<file path="src/rtl/bin2bcd_pkg.sv">
// bin2bcd_pkg: FSM state type and active-low 7-segment constants for bin2bcd_seq.
package bin2bcd_pkg;

    typedef enum logic [1:0] {IDLE, SHIFT, DONE} state_t;

    localparam logic [6:0] SEG_BLANK = 7'h7F;

    // Bit order g..a, active low; codes 10-15 are not BCD and stay dark.
    localparam logic [6:0] SEG_TBL [16] = '{
        7'h40, 7'h79, 7'h24, 7'h30, 7'h19, 7'h12, 7'h02, 7'h78,
        7'h00, 7'h10, 7'h7F, 7'h7F, 7'h7F, 7'h7F, 7'h7F, 7'h7F
    };

endpackage

</file>
<file path="src/rtl/bcd7seg.sv">
// bcd7seg: combinational BCD digit to active-low 7-segment pattern (g..a).
module bcd7seg
    import bin2bcd_pkg::*;
(
    input  logic [3:0] i_bcd,
    output logic [6:0] o_seg
);

    assign o_seg = SEG_TBL[i_bcd];

endmodule

</file>
<file path="src/rtl/bin2bcd_seq.sv">
// bin2bcd_seq: sequential double-dabble binary to BCD with saturating overflow and 7-segment outputs.
// Define BIN2BCD_LZB_EN to blank leading zero digits on hex (digit 0 always shown).
module bin2bcd_seq
    import bin2bcd_pkg::*;
#(
    parameter int W = 8,
    parameter int D = 3
) (
    input  logic             clk,
    input  logic             rst_n,
    input  logic             start,
    input  logic [W-1:0]     bin,
    output logic             busy,
    output logic             done,
    output logic [4*D-1:0]   bcd,
    output logic             overflow,
    output logic [7*D-1:0]   hex
);

    localparam int CW = $clog2(W + 1);

`ifdef BIN2BCD_LZB_EN
    localparam logic [7*D-1:0] HEX_RST = ({D{SEG_BLANK}} << 7) | (7*D)'(SEG_TBL[0]);
`else
    localparam logic [7*D-1:0] HEX_RST = {D{SEG_TBL[0]}};
`endif

    state_t           r_state, w_state_nxt;
    logic [W-1:0]     r_sr;
    logic [4*D-1:0]   r_acc;
    logic [CW-1:0]    r_cnt;
    logic             r_ovf;
    logic [4*D-1:0]   r_bcd;
    logic             r_overflow;
    logic [7*D-1:0]   r_hex;

    logic [4*D-1:0]   w_adj, w_acc_nxt, w_bcd_nxt;
    logic             w_ovf_nxt, w_last;
    logic [7*D-1:0]   w_seg, w_hex_nxt;

    always_comb begin
        w_adj = r_acc;
        for (int k = 0; k < D; k++)
            w_adj[4*k +: 4] = (r_acc[4*k +: 4] >= 4'd5) ? r_acc[4*k +: 4] + 4'd3 : r_acc[4*k +: 4];
    end

    // The top bit of the adjusted accumulator is what falls off the last digit.
    assign w_acc_nxt = {w_adj[4*D-2:0], r_sr[W-1]};
    assign w_ovf_nxt = r_ovf | w_adj[4*D-1];
    assign w_bcd_nxt = w_ovf_nxt ? {D{4'h9}} : w_acc_nxt;
    assign w_last    = (r_state == SHIFT) && (r_cnt == CW'(1));

    for (genvar g = 0; g < D; g++) begin : g_seg
        bcd7seg u_seg (
            .i_bcd (w_bcd_nxt[4*g +: 4]),
            .o_seg (w_seg[7*g +: 7])
        );
    end

`ifdef BIN2BCD_LZB_EN
    logic w_lead;

    always_comb begin
        w_hex_nxt = w_seg;
        w_lead    = 1'b1;
        for (int k = D - 1; k > 0; k--) begin
            w_lead = w_lead & (w_bcd_nxt[4*k +: 4] == 4'd0);
            if (w_lead)
                w_hex_nxt[7*k +: 7] = SEG_BLANK;
        end
    end
`else
    assign w_hex_nxt = w_seg;
`endif

    always_comb begin
        w_state_nxt = r_state;
        unique case (r_state)
            IDLE:    w_state_nxt = start ? SHIFT : IDLE;
            SHIFT:   w_state_nxt = (r_cnt == CW'(1)) ? DONE : SHIFT;
            DONE:    w_state_nxt = IDLE;
            default: w_state_nxt = IDLE;
        endcase
    end

    always_ff @(posedge clk or negedge rst_n) begin
        if (!rst_n) begin
            r_state    <= IDLE;
            r_sr       <= '0;
            r_acc      <= '0;
            r_cnt      <= '0;
            r_ovf      <= 1'b0;
            r_bcd      <= '0;
            r_overflow <= 1'b0;
            r_hex      <= HEX_RST;
        end else begin
            r_state <= w_state_nxt;
            if (r_state == IDLE && start) begin
                r_sr  <= bin;
                r_acc <= '0;
                r_cnt <= CW'(W);
                r_ovf <= 1'b0;
            end else if (r_state == SHIFT) begin
                r_sr  <= {r_sr[W-2:0], 1'b0};
                r_acc <= w_acc_nxt;
                r_cnt <= r_cnt - 1'b1;
                r_ovf <= w_ovf_nxt;
            end
            // Results land on the edge into DONE so they are valid alongside done.
            if (w_last) begin
                r_bcd      <= w_bcd_nxt;
                r_overflow <= w_ovf_nxt;
                r_hex      <= w_hex_nxt;
            end
        end
    end

    assign busy     = (r_state != IDLE);
    assign done     = (r_state == DONE);
    assign bcd      = r_bcd;
    assign overflow = r_overflow;
    assign hex      = r_hex;

endmodule

</file>
<file path="config.mk">
export PLATFORM = ihp-sg13g2
export DESIGN_NAME = bin2bcd_seq
export DESIGN_NICKNAME = d
export VERILOG_FILES = /design/src/rtl/bin2bcd_pkg.sv /design/src/rtl/bcd7seg.sv /design/src/rtl/bin2bcd_seq.sv
export SDC_FILE = /design/constraint.sdc
export NUM_CORES = 1
export LEC_CHECK = 0
export ABC_AREA = 0
export BUFFER_PORTS_ARGS = -buffer_cell sg13g2_buf_2
export CORE_MARGIN = 22
export CORE_UTILIZATION = 50
export DETAILED_ROUTE_END_ITERATION = 8
export PLACE_DENSITY_LB_ADDON = 0.3
export SLEW_MARGIN = 20
export SYNTH_ARGS = -nofsm -noshare
export SYNTH_HDL_FRONTEND = slang
export SYNTH_HIERARCHICAL = 1
export SYNTH_SLANG_ARGS = --single-unit
</file>
<file path="constraint.sdc">
create_clock -name clk -period 1.4 [get_ports clk]
set_input_delay 0 -clock clk [delete_from_list [all_inputs] [get_ports clk]]
set_output_delay 0 -clock clk [all_outputs]
set_load 0.01 [all_outputs]
</file>
After elaboration in Yosys (flattened, before gate mapping). Memories as Yosys holds them, arrays and structs flattened. A register that Yosys moved wholly into a read port is not among the register bits. Index checks and enable logic that the tools add are counted.

Add/subtract/negate cells: 4. Magnitude comparators: 3. Equality and inequality tests: 3. Multiplexer cells: 15. Bitwise operators: 4. Reductions and logical operators: 8.

Operator list (number): $mux W12 (3); $mux W4 (5); $mux W8 (2); $not A4 Y5 (3); $add A4 B2 Y4 const B (3); $ge A4 B3 Y1 const B (3); $eq A4 B1 Y1 const B (1); $pmux W2 S2 (1); $reduce_bool A2 Y1 (2); $sub A4 B1 Y4 const B (1); $logic_not A1 Y1 (3); $mux W1 (3); $eq A2 B1 Y1 const B (1); $eq A2 B2 Y1 const B (1); $logic_and A1 B1 Y1 (2); $logic_not A2 Y1 (1); $mux W2 (1); $or A1 B1 Y1 (1).

Bits in registers: 40. Bits in read-only memories: 336. Input bits: 11. Output and inout bits: 36. Memories kept: 3.

Memory list: (name not given) (depth 16, width 7, read ports 1, clocked after memory_dff 1, wr ports 0, RTL line bcd7seg.sv:9) `assign o_seg = SEG_TBL[i_bcd];`; (name not given) (depth 16, width 7, read ports 1, clocked after memory_dff 1, wr ports 0, RTL line bcd7seg.sv:9); (name not given) (depth 16, width 7, read ports 1, clocked after memory_dff 1, wr ports 0, RTL line bcd7seg.sv:9).

Longest topological paths before layout. Gate-level depths: netlist of run 1.

Depth in word-level cells: 5. Depth in mapped cells: 9. Mapped depth without buffers: 8.

Hierarchy. Netlist of run 1, hierarchy kept.

By module, submodules not included: bin2bcd_seq (instances 1, cells each 261, area an instance 5043.5 um2, sequential area each 2988.3 um2); bcd7seg (g_seg[1].u_seg) (instances 1, cells each 26, area an instance 270.3 um2, sequential area each 0.0 um2); bcd7seg (g_seg[0].u_seg) (instances 1, cells each 25, area an instance 237.6 um2, sequential area each 0.0 um2); bcd7seg (g_seg[2].u_seg) (instances 1, cells each 26, area an instance 237.6 um2, sequential area each 0.0 um2).

Least setup slack after synthesis of run 1. OpenSTA, ideal clock, no wires.

Path kind: register to register. From: register r_acc[8]. To: register r_hex[3] (netlist: hex[3]). Arrival time: 1.127 ns. Required time: 1.278 ns. Setup slack: 0.151 ns. Cell stages (with the launch flop): 10. Clock period less this slack: 1.249 ns. Path through: dfrbpq_1 > buf_8 > o21ai_1 > mux2_2 > and2_1 > buf_8 > nor2_2 > a21o_1 > nand3_1 > mux2_1.

Word-level cells in the longest chain between the ends: 5. Elaborated cells between the ends (all ways): 6. Those cells by class: 1 x add/sub; 1 x order compare; 2 x mux; 2 x bitwise.

Ends and longest elaborated chain: start, declared (RTL line bin2bcd_seq.sv:30) `logic [4*D-1:0] r_acc;`; start signal, assigned (RTL line bin2bcd_seq.sv:105) `r_acc <= w_acc_nxt;`; $add A4 B2 Y4 or $ge A4 B3 Y1 (tied branches) (RTL line bin2bcd_seq.sv:44) `w_adj[4*k +: 4] = (r_acc[4*k +: 4] >= 4'd5) ? r_acc[4*k +: 4] + 4'd3 : r_acc[4*k +: 4];`; $mux W4 * (RTL line bin2bcd_seq.sv:44); $or A1 B1 Y1 * (RTL line bin2bcd_seq.sv:49) `assign w_ovf_nxt = r_ovf | w_adj[4*D-1];`; $mux W12 * (RTL line bin2bcd_seq.sv:50) `assign w_bcd_nxt = w_ovf_nxt ? {D{4'h9}} : w_acc_nxt;`; named net w_bcd_nxt[1] (RTL line bin2bcd_seq.sv:37) `logic [4*D-1:0] w_adj, w_acc_nxt, w_bcd_nxt;`; $not A4 Y5 (implied by the code) * (RTL line bcd7seg.sv:9); end, declared (RTL line bin2bcd_seq.sv:35) `logic [7*D-1:0] r_hex;`.

Mark *: on every way through the listed nets, which the timed path passes. The rest lies on a longest branch. A chain may end at the register's enable or synchronous reset.

Worst setup path after layout of run 1.
From: register r_acc[9]. To: register r_hex[3] (netlist: hex[3]).

The elaborated chain is that of the path after synthesis.

==> flow_summary.yaml, run 1 <==
detailed_routing:
  firstDrtPassIters: 4
  viasPerCell: 5.93
  drt_iter0_drc: 134
  drcViolationCount: 0
  routedWlPerCell_um: 22.5
  routed_wl_mm: 9.83
  ant_nets: 0
  via_count: 2590
sta:
  final.setup_skew_ps: 2.36
  period_share_pct: 94.7
  fanout_violations: 1
  fmax_mhz: 754
  fin_crit_ps: 1330
  setup_viol: 0
  maxSlewHeadroom_pct: 90.4
  maxSlewViolCount: 0
  worstMarginPinSlew_ps: 241
  fin_ws_ps: 74.2
  finalHoldViolations: 0
placement:
  io_buffers: 46
  dpl.hpwl_mm: 7.44
  place.gp.congestion: 0.509
  place_ws_ps: 45.6
  dpl_cell_area_mm2: 0.00624
setup_path:
  path_cells: "o21ai_1 > mux2_2 > and2_1 > nor2_2 > nand3_1 > nand3_1 > mux2_1"
  crit_required_ps: 1620
  cp_max_fo: 8
  crit_arrival_ps: 1540
  cp_common_cell: "nand3_1"
  path_class: "flip-flop to flip-flop"
  cpMaxStageDelayCell: "mux2_2"
  cp-end-kind: "flip-flop"
  critPathLaunchType: "flip-flop"
  max_stage_delay_ps: 270
die:
  die_h_um: 152
  dieWidth_um: 152
  core_area_mm2: 0.0114
  die_area_mm2: 0.0230
  floorplan.io_pins: 47
  rows: 28
  n_tap_cell: 0
  start_util_pct: 50.9
global_routing:
  grt_max_degree: 17
  antenna_found_initial: 0
  grt_usage_pct: 6.10
  grt_pass1_wl_mm: 16.0
  grt_pass1_vias: 2673
  grt_overflow: 0
clock_network:
  clk_latency_ps: 330
  cts_tree: "done"
  cts_max_level: 4
  cts-root-buf: "buf_4"
  cts_buffer_depth: 2
  cts_sinks: 61
  clk_pin_slew_worst_paths_ps: 30
  cts_buffers: 17
flow_run:
  maxCapViolations: 0
cells_and_area:
  antennaDiodeCount: 0
  fill_cells: 622
  mostFrequentLayoutCells: "dfrbpq_1 (61), buf_2 (53), o21ai_1 (36)"
  multi_input_area_mm2: 0.00239
  drive_above_1_share_pct: 18.8
  final_common_cell: "dfrbpq_1"
  regArea_mm2: 0.00299
  area_delta_synth_final_pct: 18.0
  fin_nets: 447
  final_cell_area_mm2: 0.00683
yosys:
  syn_nets: 349
  synth-seq-area-share_pct: 51.6
  syn_avg_cell_area_um2: 17.1
  ys_ff_latch: 61
  ys_warn_count: 6
  synth.distinct_cells: 31
  syn-cell-area_mm2: 0.00579
  netlist_instances: 338
power_and_ir_drop:
  p_leak_nw: 325
  p_per_area_mw_per_mm2: 1170
  total_power_w: 0.00802
  peakVddDrop_uv: 16700
min_path:
  hold_class: "primary input to flip-flop"
status:
  outcome: "finished, violations left"
  violations: "fanout limit"
[kinds of logic (layout without fill, tap and decap cells)]
logic type             count (synthesis)  count (layout)  share of synthesized area, %
AND/OR/NAND/NOR                      122             122                          17.7
AO/OA/AOI/OAI                         73              73                          12.3
flip-flops                            61              61                          51.6
buffers and inverters                 46             145                          7.33
multiplexers                          31              31                          9.75
XOR/XNOR                               5               5                          1.25
[power by group]
group	switching [W]	total (W)	internal [W]
Sequential	0.000302	0.00367	0.00337
Combinational	0.00165	0.00300	0.00134
Clock	0.000481	0.00135	0.000866
Total	0.00244	0.00802	0.00558
[per-stage QoR]
step / setup TNS [ps] / std cells / util, % / hold slack, ps
floorplan: 0 / 338 / - / 97.0
detailed placement: 0 / 406 / 54.8 / 182
global placement: 0 / 406 / 54.8 / 186
global route: -5.56 / 437 / 60.0 / 24.3
finish: 0 / 437 / 60.0 / 22.8
CTS: 0 / 436 / 59.8 / 16.7
[final cells by class]
cell class	count	share of cell area (%)
clock inverters	3	0.239
multi-input cells	231	35.0
repair buffers	96	12.9
clock buffers	17	5.74
inverters	29	2.39
flip-flops and latches	61	43.7
[worst max-delay path: cells and delay by family (launching register included)]
kind | cells | cell delay [ps]
simple gates | 4 | 540
mux | 2 | 370
flops | 1 | 170
compound gates | 1 | 130
[registers in the layout, indices dropped and copies added (netlist names)]
name      cells
bcd          12
hex          21
overflow      1
r_acc        12
r_cnt         4
r_ovf         1
r_sr          8
r_state       2
[what timing repair did]
action,CTS,global route
hold buffers,10,0
hold endpoints to repair,11,0
endpoints found under the setup margin,0,9
setup buffers,0,1
gates resized for setup,0,5
[synthesized netlist by cell type, drive strengths merged]
library cell  count  area, um2
dfrbpq           61       2990
nand2            37        279
o21ai            36        327
mux2             31        564
inv              29        163
nor2             26        200
a22oi            21        228
buf              17        261
nand3            17        154
a21oi            12        109
nor2b            10       90.7
and2              9       83.5
nand2b            8       72.6
or2               8       74.4
a21o              4       50.8
nor3              4       36.3
xnor2             3       43.5
xor2              2       29.0
and3              1       12.7
nand4             1       10.9
nor4              1       10.9
[routing by layer]
layer | track usage [%] | part of all wire (%) | wire length, um | vias to the layer above
Metal2 | 16.1 | 56 | 5480 | 1162
Metal4 | 0 | 1.5 | 151 | 0
Metal5 | 0 | 0 | 0 | -
Metal3 | 9.15 | 43 | 4200 | 35
Metal1 | - | - | - | 1393
[worst paths after layout]
check	endpoint	depth (start not counted)	startpoint	slack, ps
setup / recovery	hex[3]$_DFFE_PN0P_	7	r_acc[9]$_DFFE_PN0P_	70
hold / removal	r_acc[9]$_DFFE_PN0P_	4	start	20
setup reg to reg	hex[3]$_DFFE_PN0P_	7	r_acc[9]$_DFFE_PN0P_	70
hold reg to reg	hex[6]$_DFFE_PN1P_	2	hex[6]$_DFFE_PN1P_	280
max in group asynchronous	hex[11]$_DFFE_PN0P_	4	rst_n	620
min in group asynchronous	hex[17]$_DFFE_PN0P_	2	rst_n	260
(Power assumes the default switching activity.)
==> inputs of run 2 (changes only) <==
CORE_MARGIN = 25   (was 22)
==> run 2 against run 1 <==
Compared with the run above:
- non-clock buffer count grew 5
- largest power group unchanged
- clock power is essentially flat
- critical endpoint is now hex[5]$_DFFE_PN0P_
- clock skew grew 0.82 ps
- global-route usage shrank 0.38 points
- the flow still finishes with violations (fanout limit)
- highest routed layer unchanged
- first-iteration DRC count grew 40%
- via count grew 0.69%
- critical path type unchanged
- sequential power is essentially flat
==> flow_summary.yaml, run 2 (synthesis gave the netlist of run 1 again) <==
placement:
  dp_cells: 408
  place_ws_ps: 49.1
  dpl.hpwl_mm: 7.36
  place.gp.congestion: 0.470
  io_buffers: 46
power_and_ir_drop:
  total_power_w: 0.00808
  p_per_area_mw_per_mm2: 1170
  p_leak_nw: 326
  peakVddDrop_uv: 16500
sta:
  setup_viol: 0
  fmax_mhz: 762
  period_share_pct: 93.7
  final.setup_skew_ps: 3.18
  fin_crit_ps: 1310
  maxSlewViolCount: 0
  worstMarginPinSlew_ps: 233
  finalHoldViolations: 0
  tns_ps: 0
  maxSlewHeadroom_pct: 90.7
  fin_ws_ps: 88.4
  fanout_violations: 1
cells_and_area:
  largest_reg_flops: 21
  drive_above_1_share_pct: 18.8
  fill_cells: 581
  antennaDiodeCount: 0
  mostFrequentLayoutCells: "dfrbpq_1 (61), buf_2 (53), o21ai_1 (36)"
  finish.cell_count_without_fillers: 442
  area_delta_synth_final_pct: 19.1
  finalCoreUtilization_pct: 60.9
  fin_nets: 452
  final_common_cell: "dfrbpq_1"
setup_path:
  critPathLaunchType: "flip-flop"
  cp_common_cell: "o21ai_1"
  crit_required_ps: 1610
  crit_arrival_ps: 1520
  worst-path-buf-inv: 2
  cp_top_family: "multiplexers"
  cp-end-kind: "flip-flop"
  path_class: "flip-flop to flip-flop"
  rrSetupSlack_ps: 90
  cpMaxStageDelayCell: "mux2_2"
  cp_max_fo: 8
  path_cells: "o21ai_1 > mux2_2 > buf_1 > nand2_1 > buf_2 > nor2_1 > o21ai_1 > o21ai_1 > mux2_1"
  max_stage_delay_ps: 260
detailed_routing:
  routed_wl_mm: 9.96
  viasPerCell: 5.90
  routedWlPerCell_um: 22.5
  ant_nets: 0
  firstDrtPassIters: 4
  via_count: 2608
  drt_iter0_drc: 187
  drcViolationCount: 0
die:
  die_h_um: 158
  rows: 28
  n_tap_cell: 0
  floorplan.io_pins: 47
  die_area_mm2: 0.0248
  core_area_mm2: 0.0113
  dieWidth_um: 158
  start_util_pct: 51.1
global_routing:
  grt_usage_pct: 5.72
  antenna_found_initial: 0
  grt_max_degree: 17
  grt_overflow: 0
  grt_pass1_wl_mm: 16.0
  grt_pass1_vias: 2638
clock_network:
  clk_pin_slew_worst_paths_ps: 30
  cts-root-buf: "buf_4"
  cts_buffers: 17
  cts_buffer_depth: 2
  cts_tree: "done"
  cts_sinks: 61
  clk_latency_ps: 330
  cts_max_level: 4
flow_run:
  maxCapViolations: 0
status:
  outcome: "finished, violations left"
  violations: "fanout limit"
min_path:
  hold_class: "primary input to flip-flop"
-- run 2: cell count changes in the layout (fill, tap and decap cells not counted), sizes merged --
cell,change
dlygate4sd3,+3
buf,+2
-- run 2: path summary, 6_finish.rpt --
path                                       from                    to  cells after the start
setup / recovery           r_acc[9]$_DFFE_PN0P_    hex[5]$_DFFE_PN0P_                      9
hold / removal                            start  r_acc[9]$_DFFE_PN0P_                      4
setup reg to reg           r_acc[9]$_DFFE_PN0P_    hex[5]$_DFFE_PN0P_                      9
hold reg to reg             hex[20]$_DFFE_PN1P_   hex[20]$_DFFE_PN1P_                      2
max in group asynchronous                 rst_n    hex[8]$_DFFE_PN0P_                      4
min in group asynchronous                 rst_n    hex[3]$_DFFE_PN0P_                      2
-- run 2: through the flow --
step / hold slack [ps] / area (um2)
finish: 19.5 / 6900
global route: 25.6 / 6900
CTS: 8.00 / 6880
detailed placement: 188 / 6260
global placement: 186 / 6260
floorplan: 97.0 / 5790
-- run 2: cell type report --
cell class,instances,area [um2],share of cell area (%)
clock buffer,17,392,5.68
inverter,29,165,2.39
clock inverter,3,16.3,0.237
sequential,61,2990,43.3
multi-input combinational,231,2380,34.5
timing repair buffer,101,954,13.8
-- run 2: where the power goes --
part           total, W  internal [W]  switching (W)
Clock           0.00135      0.000865       0.000482
Sequential      0.00367       0.00337       0.000297
Combinational   0.00307       0.00141        0.00166
Total           0.00808       0.00564        0.00244
-- run 2: metal layers --
metal	vias to the layer above	part of all wire, %	wire (um)	track usage [%]
Metal1	1399	-	-	-
Metal2	1158	56	5540	14.8
Metal3	51	42	4210	8.75
Metal4	0	2.0	197	0
Metal5	-	0	0	0
-- run 2: timing repair --
action	CTS	global route
hold endpoints to repair	10	0
setup buffers	0	1
gates resized for setup	0	6
hold buffers	13	0
endpoints found under the setup margin	0	10
-- run 2: worst register-to-register path, delay by kind of cell, from the launching register on --
family	cells	stage delay, ps
AO/OA/AOI/OAI	3	290
buffers and inverters	2	240
flip-flops	1	170
multiplexers	2	380
AND/OR/NAND/NOR	2	120
==> inputs of run 3 (changes only) <==
BUFFER_PORTS_ARGS = -buffer_cell sg13g2_buf_1   (was -buffer_cell sg13g2_buf_2)
==> run 3 against run 2 <==
Compared with the run above:
- the flow still finishes with violations (fanout limit)
- register-to-register slack hardly changed
- die area stayed put
- hold slack better by 200 ps
- cell area is 0.87% lower
- sequential share of layout area is 0.38 points higher
- final cell count is 0.23% higher
- flip-flop and latch count stayed put
- clock power hardly changed
==> flow_summary.yaml, run 3 (synthesis gave the netlist of run 1 again) <==
status:
  outcome: "finished, violations left"
  violations: "fanout limit"
die:
  start_util_pct: 51.1
  floorplan.io_pins: 47
  core_area_mm2: 0.0113
  die_area_mm2: 0.0248
  dieWidth_um: 158
  rows: 28
  n_tap_cell: 0
  die_h_um: 158
sta:
  maxSlewHeadroom_pct: 90.6
  finalHoldViolations: 0
  fmax_mhz: 766
  setup_viol: 0
  fanout_violations: 1
  hold_ws_ps: 220
  period_share_pct: 93.3
  fin_crit_ps: 1310
  maxSlewViolCount: 0
  tns_ps: 0
  worstMarginPinSlew_ps: 237
  final.setup_skew_ps: 4.22
flow_run:
  maxCapViolations: 0
setup_path:
  reg2reg_to: "hex[1]$_DFFE_PN0P_"
  critPathLaunchType: "flip-flop"
  cp-end-kind: "flip-flop"
  r2r_start: "r_acc[8]$_DFFE_PN0P_"
  cpMaxStageDelayCell: "mux2_2"
  path_cells: "o21ai_1 > mux2_2 > and2_1 > buf_1 > xnor2_1 > a22oi_1 > mux2_1"
  startpoint: "r_acc[8]$_DFFE_PN0P_"
  r2r_cells: 7
  cp_max_fo: 8
  crit_required_ps: 1610
  path_class: "flip-flop to flip-flop"
  max_stage_delay_ps: 260
  rrSetupSlack_ps: 90
  crit_arrival_ps: 1520
detailed_routing:
  routed_wl_mm: 9.99
  firstDrtPassIters: 4
  wl_metal3_mm: 4.22
  wl_metal2_mm: 5.62
  metal4_length_um: 144
  drcViolationCount: 0
  via_count: 2553
  drt_iter0_drc: 115
  routedWlPerCell_um: 22.5
  ant_nets: 0
  viasPerCell: 5.76
cells_and_area:
  final_common_cell: "buf_1"
  drive_above_1_share_pct: 10.2
  largest_reg_flops: 21
  mostFrequentLayoutCells: "buf_1 (78), dfrbpq_1 (61), o21ai_1 (36)"
  fin_nets: 453
  fill_cells: 590
  antennaDiodeCount: 0
  area_delta_synth_final_pct: 18.1
  finish.cell_count_without_fillers: 443
min_path:
  hold_class: "primary input to flip-flop"
  min_to: "r_sr[4]$_DFFE_PN0P_"
  whs_path_depth: 4
  hold_path.startpoint: "bin[4]"
power_and_ir_drop:
  total_power_w: 0.00797
  p_per_area_mw_per_mm2: 1170
  p_leak_nw: 324
  peakVddDrop_uv: 15200
global_routing:
  grt_pass1_vias: 2629
  grt_pass1_wl_mm: 16.1
  antenna_found_initial: 0
  grt_usage_pct: 5.80
  grt_overflow: 0
  grt_max_degree: 17
clock_network:
  cts_sinks: 61
  cts_buffers: 17
  cts_buffer_depth: 2
  cts-root-buf: "buf_4"
  clk_latency_ps: 330
  cts_max_level: 4
  clk_pin_slew_worst_paths_ps: 30
  cts_tree: "done"
placement:
  dpl.hpwl_mm: 7.47
  place.gp.congestion: 0.472
  io_buffers: 46
  dp_cells: 408
==> run 3: worst max-delay path by stage <==
| stage | slack, ps | cells after the start | endpoint |
|---|---|---|---|
| 2_1_floorplan | 150 | 9 | hex[3]$_DFFE_PN0P_ |
| 3_3_place_gp | 110 | 9 | hex[17]$_DFFE_PN0P_ |
| 3_5_place_dp | 50 | 8 | hex[8]$_DFFE_PN0P_ |
| 4_1_cts | 40 | 8 | hex[8]$_DFFE_PN0P_ |
| 5_1_grt | -6 | 7 | hex[1]$_DFFE_PN0P_ |
| 6_report | 90 | 7 | hex[1]$_DFFE_PN0P_ |
==> run 3: stage by stage <==
stage | util [%] | setup slack, ps | cell area [um2]
2_1_floorplan | - | 151 | 5790
3_3_place_gp | 54.7 | 105 | 6190
3_5_place_dp | 54.7 | 50.4 | 6190
4_1_cts | 59.9 | 40.3 | 6780
5_1_grt | 60.3 | -6.14 | 6840
6_report | 60.3 | 94.3 | 6840
==> run 3: what timing repair did <==
item,in CTS,in global routing
setup buffers,0,4
endpoints found under the hold margin,14,0
hold buffers,11,0
setup endpoints to repair,0,16
gates resized for setup,0,8
==> run 3: power by group <==
part           internal [W]  total (W)  switching, W
logic               0.00130    0.00295       0.00165
registers           0.00337    0.00367      0.000298
clock network      0.000865    0.00135      0.000486
==> run 3: worst max-delay path, delay by kind of cell, from the launching register on <==
family,cells,cell delay [ps]
muxes,2,380
DFF,1,170
buffers and inverters,1,140
and+or+nand+nor,1,150
AOI/OAI and AO/OA,2,230
xor gates and xnor gates,1,110
==> run 3: layout make-up <==
type / count / area (um2) / share of cell area (%)
clock inverter: 3 / 16.3 / 0.239
sequential: 61 / 2990 / 43.7
multi-input combinational: 231 / 2400 / 35.0
clock buffer: 17 / 392 / 5.73
inverter: 29 / 165 / 2.42
timing repair buffer: 102 / 880 / 12.9
==> run 3: layer usage <==
metal | vias up | track usage [%] | share of wire, %
Metal5 | - | 0 | 0
Metal3 | 35 | 8.76 | 42
Metal4 | 0 | 0 | 1.4
Metal2 | 1119 | 15.2 | 56
Metal1 | 1399 | - | -
